**src/rtl/soma_pkg.sv**
```systemverilog
// Shared constants and types for the time-multiplexed LIF soma.
// Latency: n/a (declarations only).
// Backpressure: n/a.
// Contents: config register addresses, reset defaults, spike event type, FSM state enum.
package soma_pkg;

    // Default-build widths for downstream consumers of spike_evt_t
    localparam int SOMA_IDW = 4;
    localparam int SOMA_TW  = 16;

    // Config register map
    localparam logic [2:0] CFG_VTH    = 3'd0;
    localparam logic [2:0] CFG_VRESET = 3'd1;
    localparam logic [2:0] CFG_LEAK   = 3'd2;
    localparam logic [2:0] CFG_REFR   = 3'd3;
    localparam logic [2:0] CFG_AXON   = 3'd4;

    // Reset values of the config registers
    localparam int DEF_VTH    = 256;
    localparam int DEF_VRESET = 0;
    localparam int DEF_LEAK   = 4;
    localparam int DEF_REFR   = 2;
    localparam int DEF_AXON   = 1;

    typedef struct packed {
        logic [SOMA_IDW-1:0] id;
        logic [SOMA_TW-1:0]  tstamp;
    } spike_evt_t;

    typedef enum logic {
        S_IDLE  = 1'b0,
        S_SWEEP = 1'b1
    } soma_state_e;

endpackage

```
**src/rtl/spike_fifo.sv**
```systemverilog
// Generic flop-based FIFO carrying spike events to the axon stage.
// Latency: a push is visible at the output the cycle after the write edge.
// Backpressure: in_ready = !full; out_valid holds until out_ready pops.
// Ports: clk, rst (async active-low), in_valid/in_ready/in_data, out_valid/out_ready/out_data, full.
module spike_fifo #(
    parameter int DEPTH = 8,
    parameter int W     = 20
) (
    input  logic         clk,
    input  logic         rst,
    input  logic         in_valid,
    output logic         in_ready,
    input  logic [W-1:0] in_data,
    output logic         out_valid,
    input  logic         out_ready,
    output logic [W-1:0] out_data,
    output logic         full
);

    localparam int AW = $clog2(DEPTH);

    // Pointers carry one extra wrap bit to tell full from empty
    logic [AW:0]  wr_ptr;
    logic [AW:0]  rd_ptr;
    logic [W-1:0] mem [DEPTH];
    logic         push;
    logic         pop;

    assign full      = (wr_ptr[AW] != rd_ptr[AW]) && (wr_ptr[AW-1:0] == rd_ptr[AW-1:0]);
    assign out_valid = (wr_ptr != rd_ptr);
    assign in_ready  = !full;
    assign push      = in_valid && in_ready;
    assign pop       = out_valid && out_ready;
    assign out_data  = mem[rd_ptr[AW-1:0]];

    // Storage is cleared on reset so the output fields read zero
    always_ff @(posedge clk or negedge rst) begin
        if (!rst) begin
            wr_ptr <= '0;
            rd_ptr <= '0;
            for (int i = 0; i < DEPTH; i++) begin
                mem[i] <= '0;
            end
        end else begin
            if (push) begin
                mem[wr_ptr[AW-1:0]] <= in_data;
                wr_ptr              <= wr_ptr + 1'b1;
            end
            if (pop) begin
                rd_ptr <= rd_ptr + 1'b1;
            end
        end
    end

endmodule

```
**src/rtl/soma_array.sv**
```systemverilog
// Time-multiplexed leaky integrate-and-fire soma for N_NEURON neurons.
// Latency: event updates v at the accepting edge; a spike is on out_* the next cycle (empty FIFO).
// Backpressure: in_ready drops during a leak sweep or when the spike FIFO is full.
// Ports: clk, rst (async active-low), cfg_we/cfg_addr/cfg_data, tick, in_valid/in_ready/in_id/in_weight,
//        out_valid/out_ready/out_id/out_time, busy, tick_overrun.
module soma_array
    import soma_pkg::*;
#(
    parameter int N_NEURON   = 16,
    parameter int IDW        = $clog2(N_NEURON),
    parameter int VW         = 16,
    parameter int TW         = 16,
    parameter int FIFO_DEPTH = 8,
    localparam int CW        = (VW > TW) ? VW : TW
) (
    input  logic           clk,
    input  logic           rst,
    input  logic           cfg_we,
    input  logic [2:0]     cfg_addr,
    input  logic [CW-1:0]  cfg_data,
    input  logic           tick,
    input  logic           in_valid,
    output logic           in_ready,
    input  logic [IDW-1:0] in_id,
    input  logic [VW-1:0]  in_weight,
    output logic           out_valid,
    input  logic           out_ready,
    output logic [IDW-1:0] out_id,
    output logic [TW-1:0]  out_time,
    output logic           busy,
    output logic           tick_overrun
);

    typedef struct packed {
        logic [IDW-1:0] id;
        logic [TW-1:0]  tstamp;
    } spike_t;

    // Config registers
    logic signed [VW-1:0] v_th;
    logic signed [VW-1:0] v_reset;
    logic [3:0]           leak_shift;
    logic [7:0]           refr_period;
    logic [TW-1:0]        axon_delay;

    // Neuron state
    logic signed [VW-1:0] v_mem    [N_NEURON];
    logic [7:0]           refr_mem [N_NEURON];

    // Sequencer state
    soma_state_e    state_q, state_d;
    logic [IDW-1:0] idx_q, idx_d;
    logic [TW-1:0]  ts_q, ts_d;
    logic           pend_q, pend_d;
    logic           ovr_q, ovr_d;

    // Event datapath
    logic                 fifo_full;
    logic                 fifo_in_ready;
    logic                 ev_fire;
    logic                 ev_live;
    logic                 ev_spike;
    logic signed [VW-1:0] v_cur;
    logic signed [VW:0]   sum_ext;
    logic signed [VW-1:0] s_sat;
    logic signed [VW-1:0] v_sw;
    logic signed [VW-1:0] v_leak;
    spike_t               push_evt;
    spike_t               head_evt;

    assign in_ready = (state_q == S_IDLE) && !fifo_full;
    assign ev_fire  = in_valid && in_ready;
    assign v_cur    = v_mem[in_id];
    assign sum_ext  = {v_cur[VW-1], v_cur} + {in_weight[VW-1], in_weight};

    // Clamp when the extended sum's top two bits disagree
    always_comb begin
        s_sat = sum_ext[VW-1:0];
        if (sum_ext[VW] != sum_ext[VW-1]) begin
            s_sat = sum_ext[VW] ? {1'b1, {(VW-1){1'b0}}} : {1'b0, {(VW-1){1'b1}}};
        end
    end

    // Refractory neurons swallow the event without touching v
    assign ev_live  = ev_fire && (refr_mem[in_id] == 8'd0);
    assign ev_spike = ev_live && (s_sat >= v_th);

    // v - v>>>k tends toward zero from either sign and cannot overflow; k=0 gives 0
    assign v_sw   = v_mem[idx_q];
    assign v_leak = v_sw - (v_sw >>> leak_shift);

    assign push_evt.id     = in_id;
    assign push_evt.tstamp = ts_q + axon_delay;

    always_ff @(posedge clk or negedge rst) begin
        if (!rst) begin
            v_th        <= VW'(DEF_VTH);
            v_reset     <= VW'(DEF_VRESET);
            leak_shift  <= 4'(DEF_LEAK);
            refr_period <= 8'(DEF_REFR);
            axon_delay  <= TW'(DEF_AXON);
        end else if (cfg_we) begin
            case (cfg_addr)
                CFG_VTH:    v_th        <= cfg_data[VW-1:0];
                CFG_VRESET: v_reset     <= cfg_data[VW-1:0];
                CFG_LEAK:   leak_shift  <= cfg_data[3:0];
                CFG_REFR:   refr_period <= cfg_data[7:0];
                CFG_AXON:   axon_delay  <= cfg_data[TW-1:0];
                default:    ;
            endcase
        end
    end

    // Events only land in IDLE and sweep visits only in SWEEP, so the two write ports never collide
    always_ff @(posedge clk or negedge rst) begin
        if (!rst) begin
            for (int i = 0; i < N_NEURON; i++) begin
                v_mem[i]    <= '0;
                refr_mem[i] <= '0;
            end
        end else if (state_q == S_SWEEP) begin
            v_mem[idx_q] <= v_leak;
            if (refr_mem[idx_q] != 8'd0) begin
                refr_mem[idx_q] <= refr_mem[idx_q] - 8'd1;
            end
        end else if (ev_live) begin
            if (ev_spike) begin
                v_mem[in_id]    <= v_reset;
                refr_mem[in_id] <= refr_period;
            end else begin
                v_mem[in_id] <= s_sat;
            end
        end
    end

    always_ff @(posedge clk or negedge rst) begin
        if (!rst) begin
            state_q <= S_IDLE;
            idx_q   <= '0;
            ts_q    <= '0;
            pend_q  <= 1'b0;
            ovr_q   <= 1'b0;
        end else begin
            state_q <= state_d;
            idx_q   <= idx_d;
            ts_q    <= ts_d;
            pend_q  <= pend_d;
            ovr_q   <= ovr_d;
        end
    end

    always_comb begin
        state_d = state_q;
        idx_d   = idx_q;
        ts_d    = ts_q;
        pend_d  = pend_q;
        ovr_d   = ovr_q;
        case (state_q)
            S_IDLE: begin
                if (tick) begin
                    ts_d    = ts_q + 1'b1;
                    idx_d   = '0;
                    state_d = S_SWEEP;
                end
            end
            S_SWEEP: begin
                idx_d = idx_q + 1'b1;
                // Only one tick can wait; a second one is lost and flagged
                if (tick) begin
                    if (pend_q) begin
                        ovr_d = 1'b1;
                    end else begin
                        pend_d = 1'b1;
                    end
                end
                if (idx_q == IDW'(N_NEURON - 1)) begin
                    idx_d = '0;
                    if (pend_q) begin
                        pend_d  = 1'b0;
                        ts_d    = ts_q + 1'b1;
                        state_d = S_SWEEP;
                    end else begin
                        state_d = S_IDLE;
                    end
                end
            end
            default: state_d = S_IDLE;
        endcase
    end

    assign busy         = (state_q == S_SWEEP);
    assign tick_overrun = ovr_q;

    // in_ready already excludes a full FIFO, so every spike push is accepted
    spike_fifo #(
        .DEPTH (FIFO_DEPTH),
        .W     (IDW + TW)
    ) u_fifo (
        .clk       (clk),
        .rst       (rst),
        .in_valid  (ev_spike),
        .in_ready  (fifo_in_ready),
        .in_data   (push_evt),
        .out_valid (out_valid),
        .out_ready (out_ready),
        .out_data  (head_evt),
        .full      (fifo_full)
    );

    assign out_id   = head_evt.id;
    assign out_time = head_evt.tstamp;

endmodule
```
**config.mk**
```make
export PLATFORM = ihp-sg13g2
export DESIGN_NAME = soma_array
export DESIGN_NICKNAME = d
export VERILOG_FILES = /design/src/rtl/soma_pkg.sv /design/src/rtl/spike_fifo.sv /design/src/rtl/soma_array.sv
export SDC_FILE = /design/constraint.sdc
export NUM_CORES = 2
export LEC_CHECK = 0
export BUFFER_PORTS_ARGS = -buffer_cell sg13g2_buf_2
export CORE_MARGIN = 20
export CORE_UTILIZATION = 56
export CTS_BUF_LIST = sg13g2_buf_8 sg13g2_buf_16
export DETAILED_ROUTE_END_ITERATION = 10
export PLACE_DENSITY = 0.71
export SYNTH_ARGS = -nofsm -noshare
export SYNTH_HDL_FRONTEND = slang
export SYNTH_HIERARCHICAL = 1
export SYNTH_SLANG_ARGS = --single-unit
```
**constraint.sdc**
```tcl
create_clock -name clk -period 4.8 [get_ports clk]
set_input_delay 0.96 -clock clk [delete_from_list [all_inputs] [get_ports clk]]
set_output_delay 0.96 -clock clk [all_outputs]
set_load 0.05 [all_outputs]
```
== Yosys cells after proc, flatten, opt, wreduce, memory -nomap -nowiden ==
Cells that the tools add are included.
Operators by class
  add/subtract/negate cells: 8
  mux-type cells: 54
  shifts and indexed selects: 1
  reductions and logical operators: 24
  bitwise gates (word level): 5
  $lt $le $gt $ge: 8
  eq/ne operators: 13
Operator list (number)
  256-bit bitwise mux: 3
  256-bit two-way mux: 3
  128-bit two-way mux: 4
  128-bit bitwise mux: 2
  16-bit two-way mux: 11
  160-bit bitwise mux: 1
  16-bit binary-select mux with 4-bit select: 2
  16-bit demux with 4-bit select: 2
  8-bit binary-select mux with 4-bit select: 2
  8-bit demux with 4-bit select: 2
  20-bit binary-select mux with 3-bit select: 1
  20-bit demux with 3-bit select: 1
  20-bit two-way mux: 3
  8-bit two-way mux: 6
  16-bit one-hot mux with 2 select lines: 1
  16-bit by 16-bit adder with 17-bit output: 1
  16-bit by 1-bit adder with 16-bit output (second input constant): 1
  16-bit adder: 1
  16-bit >= comparator: 1
  16-bit by 4-bit >>> shifter with 16-bit output: 1
  16-bit subtractor: 1
  4-bit by 1-bit adder with 4-bit output (second input constant): 3
  5-bit >= comparator (second input constant): 2
  1-bit logical AND: 10
  27 further kinds: 48
Word-level totals
  logic and storage cells: 165
  register bits after elaboration: 635

== Logic depth before layout (Yosys ltp) ==
  depth after elaboration: 12
  depth in mapped cells: 30
  gate-level depth less buffers: 18

== By module ==
The synthesis kept the hierarchy.
By module, submodules not included
  soma_array: area an instance 58754.8 sq um, seq. area each 22877.8 sq um, times used 1, cells an instance 3364
  spike_fifo: area an instance 14263.0 sq um, seq. area each 8230.1 sq um, times used 1, cells an instance 488

== Worst setup path before layout ==
OpenSTA, ideal clock, no wires.
  path type: input-to-reg
  start point: input port in_id[1]
  end point: register u_fifo/mem[100] (netlist bit)
  stages: 24
  setup slack: 674 ps
  data arrival time: 4004 ps
  cell sequence: buf_8 -> buf_16 -> mux4_1 -> mux4_1 -> nand2_1 -> or2_1 -> a221oi_1 -> buf_4 -> o21ai_1 -> buf_2 -> a21o_2 -> buf_8 -> o21ai_1 -> nand2_1 -> a221oi_1 -> and4_1 -> o21ai_1 -> nand4_1 -> a221oi_1 -> nor3_2 -> nand2b_1 -> nor4_2 -> buf_8 -> mux2_1
On the way
  cells in the longest elaborated chain, start to end: 10
  elaborated cells on any way between the ends: 16
  those cells by class: add/sub: 1; order compare: 1; eq/ne: 1; mux: 8; bitwise: 1; reduce/logical: 4
Ends and longest elaborated chain
  from (decl): line soma_array.sv:24  | input logic [IDW-1:0] in_id,
  4-bit inverter with 5-bit output (implied by the code) (*): line soma_array.sv:73, soma_array.sv:85
  16-bit binary-select mux with 4-bit select: line soma_array.sv:73  | assign v_cur = v_mem[in_id];
  16-bit two-way mux (implied by the code) (2 in series): line soma_array.sv:73
  16-bit by 16-bit adder with 17-bit output: line soma_array.sv:74  | assign sum_ext = {v_cur[VW-1], v_cur} + {in_weight[VW-1], in_weight};
  16-bit two-way mux / 1-bit inequality test (equally long branches): line soma_array.sv:80, soma_array.sv:79
  16-bit two-way mux: line soma_array.sv:79  | if (sum_ext[VW] != sum_ext[VW-1]) begin
  16-bit >= comparator: line soma_array.sv:86  | assign ev_spike = ev_live && (s_sat >= v_th);
  1-bit logical AND (*): line soma_array.sv:86
  net ev_spike: line soma_array.sv:62  | logic ev_spike;
  1-bit logical AND (*): line spike_fifo.sv:32  | assign push = in_valid && in_ready;
  to (signal, indexed assignment): line spike_fifo.sv:46  | mem[wr_ptr[AW-1:0]] <= in_data;
  to (decl): line spike_fifo.sv:25  | logic [W-1:0] mem [DEPTH];
Mark *: on every way through the listed nets, which the timed path passes. The rest lies on a longest branch. The select of a mux whose other input is x is not followed.
A chain may end at the register's enable or synchronous reset.

== Worst setup path after layout ==
  start point: input port in_id[1]
  end point: register u_fifo/mem[116] (netlist bit)
The elaborated chain is that of the path after synthesis.

==> impl_results.md <==
- Status: complete, but fails checks
- Failing checks: max-fanout violations
- Die W: between 400 and 500 um
- #FFs+latches synth: around 640
- Final ANT Viol Nets: 0
- GRT overflow: 0
- Fraction of final layout cells sized beyond drive strength 1: ~8.5%
- Crit path max fanout: 8
- Root Buffer: buf_16
- Sum Neg Setup Slack: 0 ps
- Die Footprint: 161000 sq um
- Clock latency on the worst-skew pair: 350 ps
- Final setup vio count: 0
- Max-Slew Margin vs Limit: 76.1%
- # port buffers: 68
- Hold crit path type: reg -> reg
- Antenna cells: 0
- WP depth: 27
- Worst path bufs/invs: 9
- Fin nets: roughly 4200
- FILL cells: a little over 6000
- Hold depth: 1
- Via density: approximately 7.8
- Worst-margin pin slew: 599 ps
- Largest family of logic cells by synthesized area: multiplexers
- Total track usage: between 10% and 20%
- DRT iter0 DRCs: between 2000 and 3000
- Mapped Area: ~73000 sq um
- Final core utilization: 61.0%
- First drt pass iteration count: 5
- Max incr delay on CP: around 300 ps
- Metal3 WL post-DR: a little under 80 mm
- Rows: 94
- Synth area leader: dfrbpq_1
- Antenna violations before repair: 0
- Power per cell area: 364 nW/um^2
- Max VDD drop: approximately 16 mV
- Startpoint types: input port
- Fin crit period: around 4600 ps
- IO Pins: 69
- Number of max-cap violations: 0
- Metal4 wire length: around 11 mm
- Delay-heaviest family, CP: simple AND/OR/NAND/NOR gates
- Mux share of post-synthesis cell area: 23.0%
- Static leakage: between 3000 and 4000 nW
- Area of the multi-input gates: 35600 sq um
- TritonCTS buffer count: just under 100
- Synth unique cells: 38
- Total routed wirelength: 175 mm
- Cell Area, Placed: about 74000 sq um
- Core footprint: between 100000 and 150000 sq um
- Ys flop type: dfrbpq_1
- Initial Utilization: a little under three fifths
- Die height: roughly 400 um
- R2R cell count: 18
- # hold bufs at CTS: 0
- First-pass GRT wire length: around 250 mm
- Seq/Total Area, Yosys: roughly 43%
- Post-synthesis compound-gate area fraction: 12.5%
- Reg area: between 30000 and 40000 sq um
- Hpwl dp: between 100 and 150 mm
- WL/cell: between 40 and 50 um
- Slowest-stage cell, CP: mux4_1
- Metal2 WL: 82.9 mm
- Worst Clk Skew: about 23 ps
- Critical path arrival: 4780 ps
- Gpl congestion: between 0.5 and 0.6
- Critical Path RT: about 5000 ps
- Top cell by count, worst path: buf_2
- Worst Slack Setup Final: ~230 ps
- Post-layout total power: between 0.02 and 0.03 W
- Clk buf depth: 3
- Mapped Cells: 3852
- RSZ-0062 raised after global routing: no
- Top-area cell type share of the netlist area: between 40% and 50%
- Syn Area/Cell: approximately 19 sq um
- Yosys warning count: 4
- CTS tree: built
- Largest net degree at the start of global routing: 17
- Via count: 32400
- Taps Inserted: 0
- Synthesized Nets: 3897
- Clock transition at path regs: about 30 ps
- Final Instance Area: 78100 sq um
- Crit. End Element: flip-flop
- Place WS: -91.1 ps
- Slew Viols, Final: 0
- Main area contributors after synthesis: dfrbpq_1 (43%), mux2_1 (12%), mux4_1 (11%)
- # clock sinks: about 640
- Vias in the first global route: ~32000
- Hold Fails Final Rpt: 0
- XOR/XNOR Fraction of Synth Area: 2.19%
- Htree depth: 4
- WS Path Type: in -> reg
- Synth-to-layout area growth: 6.91%
- Period utilization: 95.2%
- Post-synthesis simple-gate area fraction: 10.9%
- Max Freq: ~220 MHz
- Max-fanout violation count: 1
- # DRC: 0
-- cells by family (layout without fill, tap and decap cells) --
family | Yosys count | in the layout
and+or+nand+nor | 943 | 943
AOI/OAI and AO/OA | 913 | 913
muxes | 687 | 687
DFF | 635 | 635
buffers and inverters | 564 | 859
xor gates and xnor gates | 110 | 110
-- timing repair --
action,in CTS,in global routing
endpoints found under the setup margin,0,18
setup buffers,0,2
resized for setup,0,1
-- cells in the final DEF, fill, tap and decap left out, drive strengths merged --
master,netlist,routed
a21o,104,104
a21oi,114,114
a221oi,28,28
a22oi,167,167
and2,56,56
and3,16,16
and4,13,13
buf,493,788
dfrbpq,635,635
inv,71,71
mux2,469,469
mux4,218,218
nand2,389,389
nand2b,33,33
nand3,54,54
nand3b,1,1
nand4,12,12
nor2,200,200
nor2b,36,36
nor3,39,39
nor4,51,51
o21ai,500,500
or2,20,20
or3,12,12
or4,11,11
xnor2,81,81
xor2,29,29
-- worst paths after layout --
check	start	end	slack, ps
max reg2reg	idx_q[1]$_DFFE_PN0P_	refr_mem[120]$_DFFE_PN0P_	360
min in group asynchronous	rst	refr_mem[93]$_DFFE_PN0P_	920
min	ts_q[15]$_DFFE_PN0P_	ts_q[15]$_DFFE_PN0P_	290
max in group asynchronous	rst	v_mem[4]$_DFFE_PN0P_	2510
max	in_id[1]	u_fifo/mem[116]$_DFFE_PN0P_	230
min reg2reg	ts_q[15]$_DFFE_PN0P_	ts_q[15]$_DFFE_PN0P_	290
-- final cells by class --
cell class | count | share of cell area, %
multi-input combinational | 2653 | 45.5
sequential | 635 | 39.8
clock buffer | 98 | 5.69
inverter | 71 | 0.497
timing repair buffer | 690 | 8.41
-- sequential cells by signal (all words and copies together), names as in the netlist --
name           count
axon_delay        16
busy               1
idx_q              4
leak_shift         4
pend_q             1
refr_mem         128
refr_period        8
tick_overrun       1
ts_q              16
u_fifo/mem       160
u_fifo/rd_ptr      4
u_fifo/wr_ptr      4
v_mem            256
v_reset           16
v_th              16
-- cells in the mapped netlist (16+ instances only) --
cell,count
dfrbpq_1,635
o21ai_1,500
mux2_1,469
nand2_1,384
buf_1,292
mux4_1,218
nor2_1,198
a22oi_1,167
a21oi_1,106
a21o_1,102
buf_8,85
xnor2_1,81
inv_1,70
and2_1,56
nand3_1,54
buf_4,52
buf_2,50
nor4_1,43
nor2b_1,36
nor3_1,34
nand2b_1,33
xor2_1,29
a221oi_1,28
or2_1,20
and3_1,16
-- stage by stage --
step           cells  hold slack (ps)
2_1_floorplan   3852              266
3_3_place_gp    4047              279
3_5_place_dp    4047              281
4_1_cts         4145              292
5_1_grt         4147              304
6_report        4147              289
-- power by group --
part | switching (W) | internal, W | total [W]
Combinational | 0.00839 | 0.00570 | 0.0141
Sequential | 0.000722 | 0.00906 | 0.00978
Clock | 0.00161 | 0.00297 | 0.00457
Total | 0.0107 | 0.0177 | 0.0284
-- metal layers --
| layer | global-route usage, % | part of all wire, % | vias up |
|---|---|---|---|
| Metal1 | - | - | 15100 |
| Metal2 | 32.8 | 47 | 15600 |
| Metal3 | 22.5 | 45 | 1551 |
| Metal4 | 0.606 | 6.4 | 65 |
| Metal5 | 0.339 | 0.77 | - |
(Power assumes the default switching activity.)
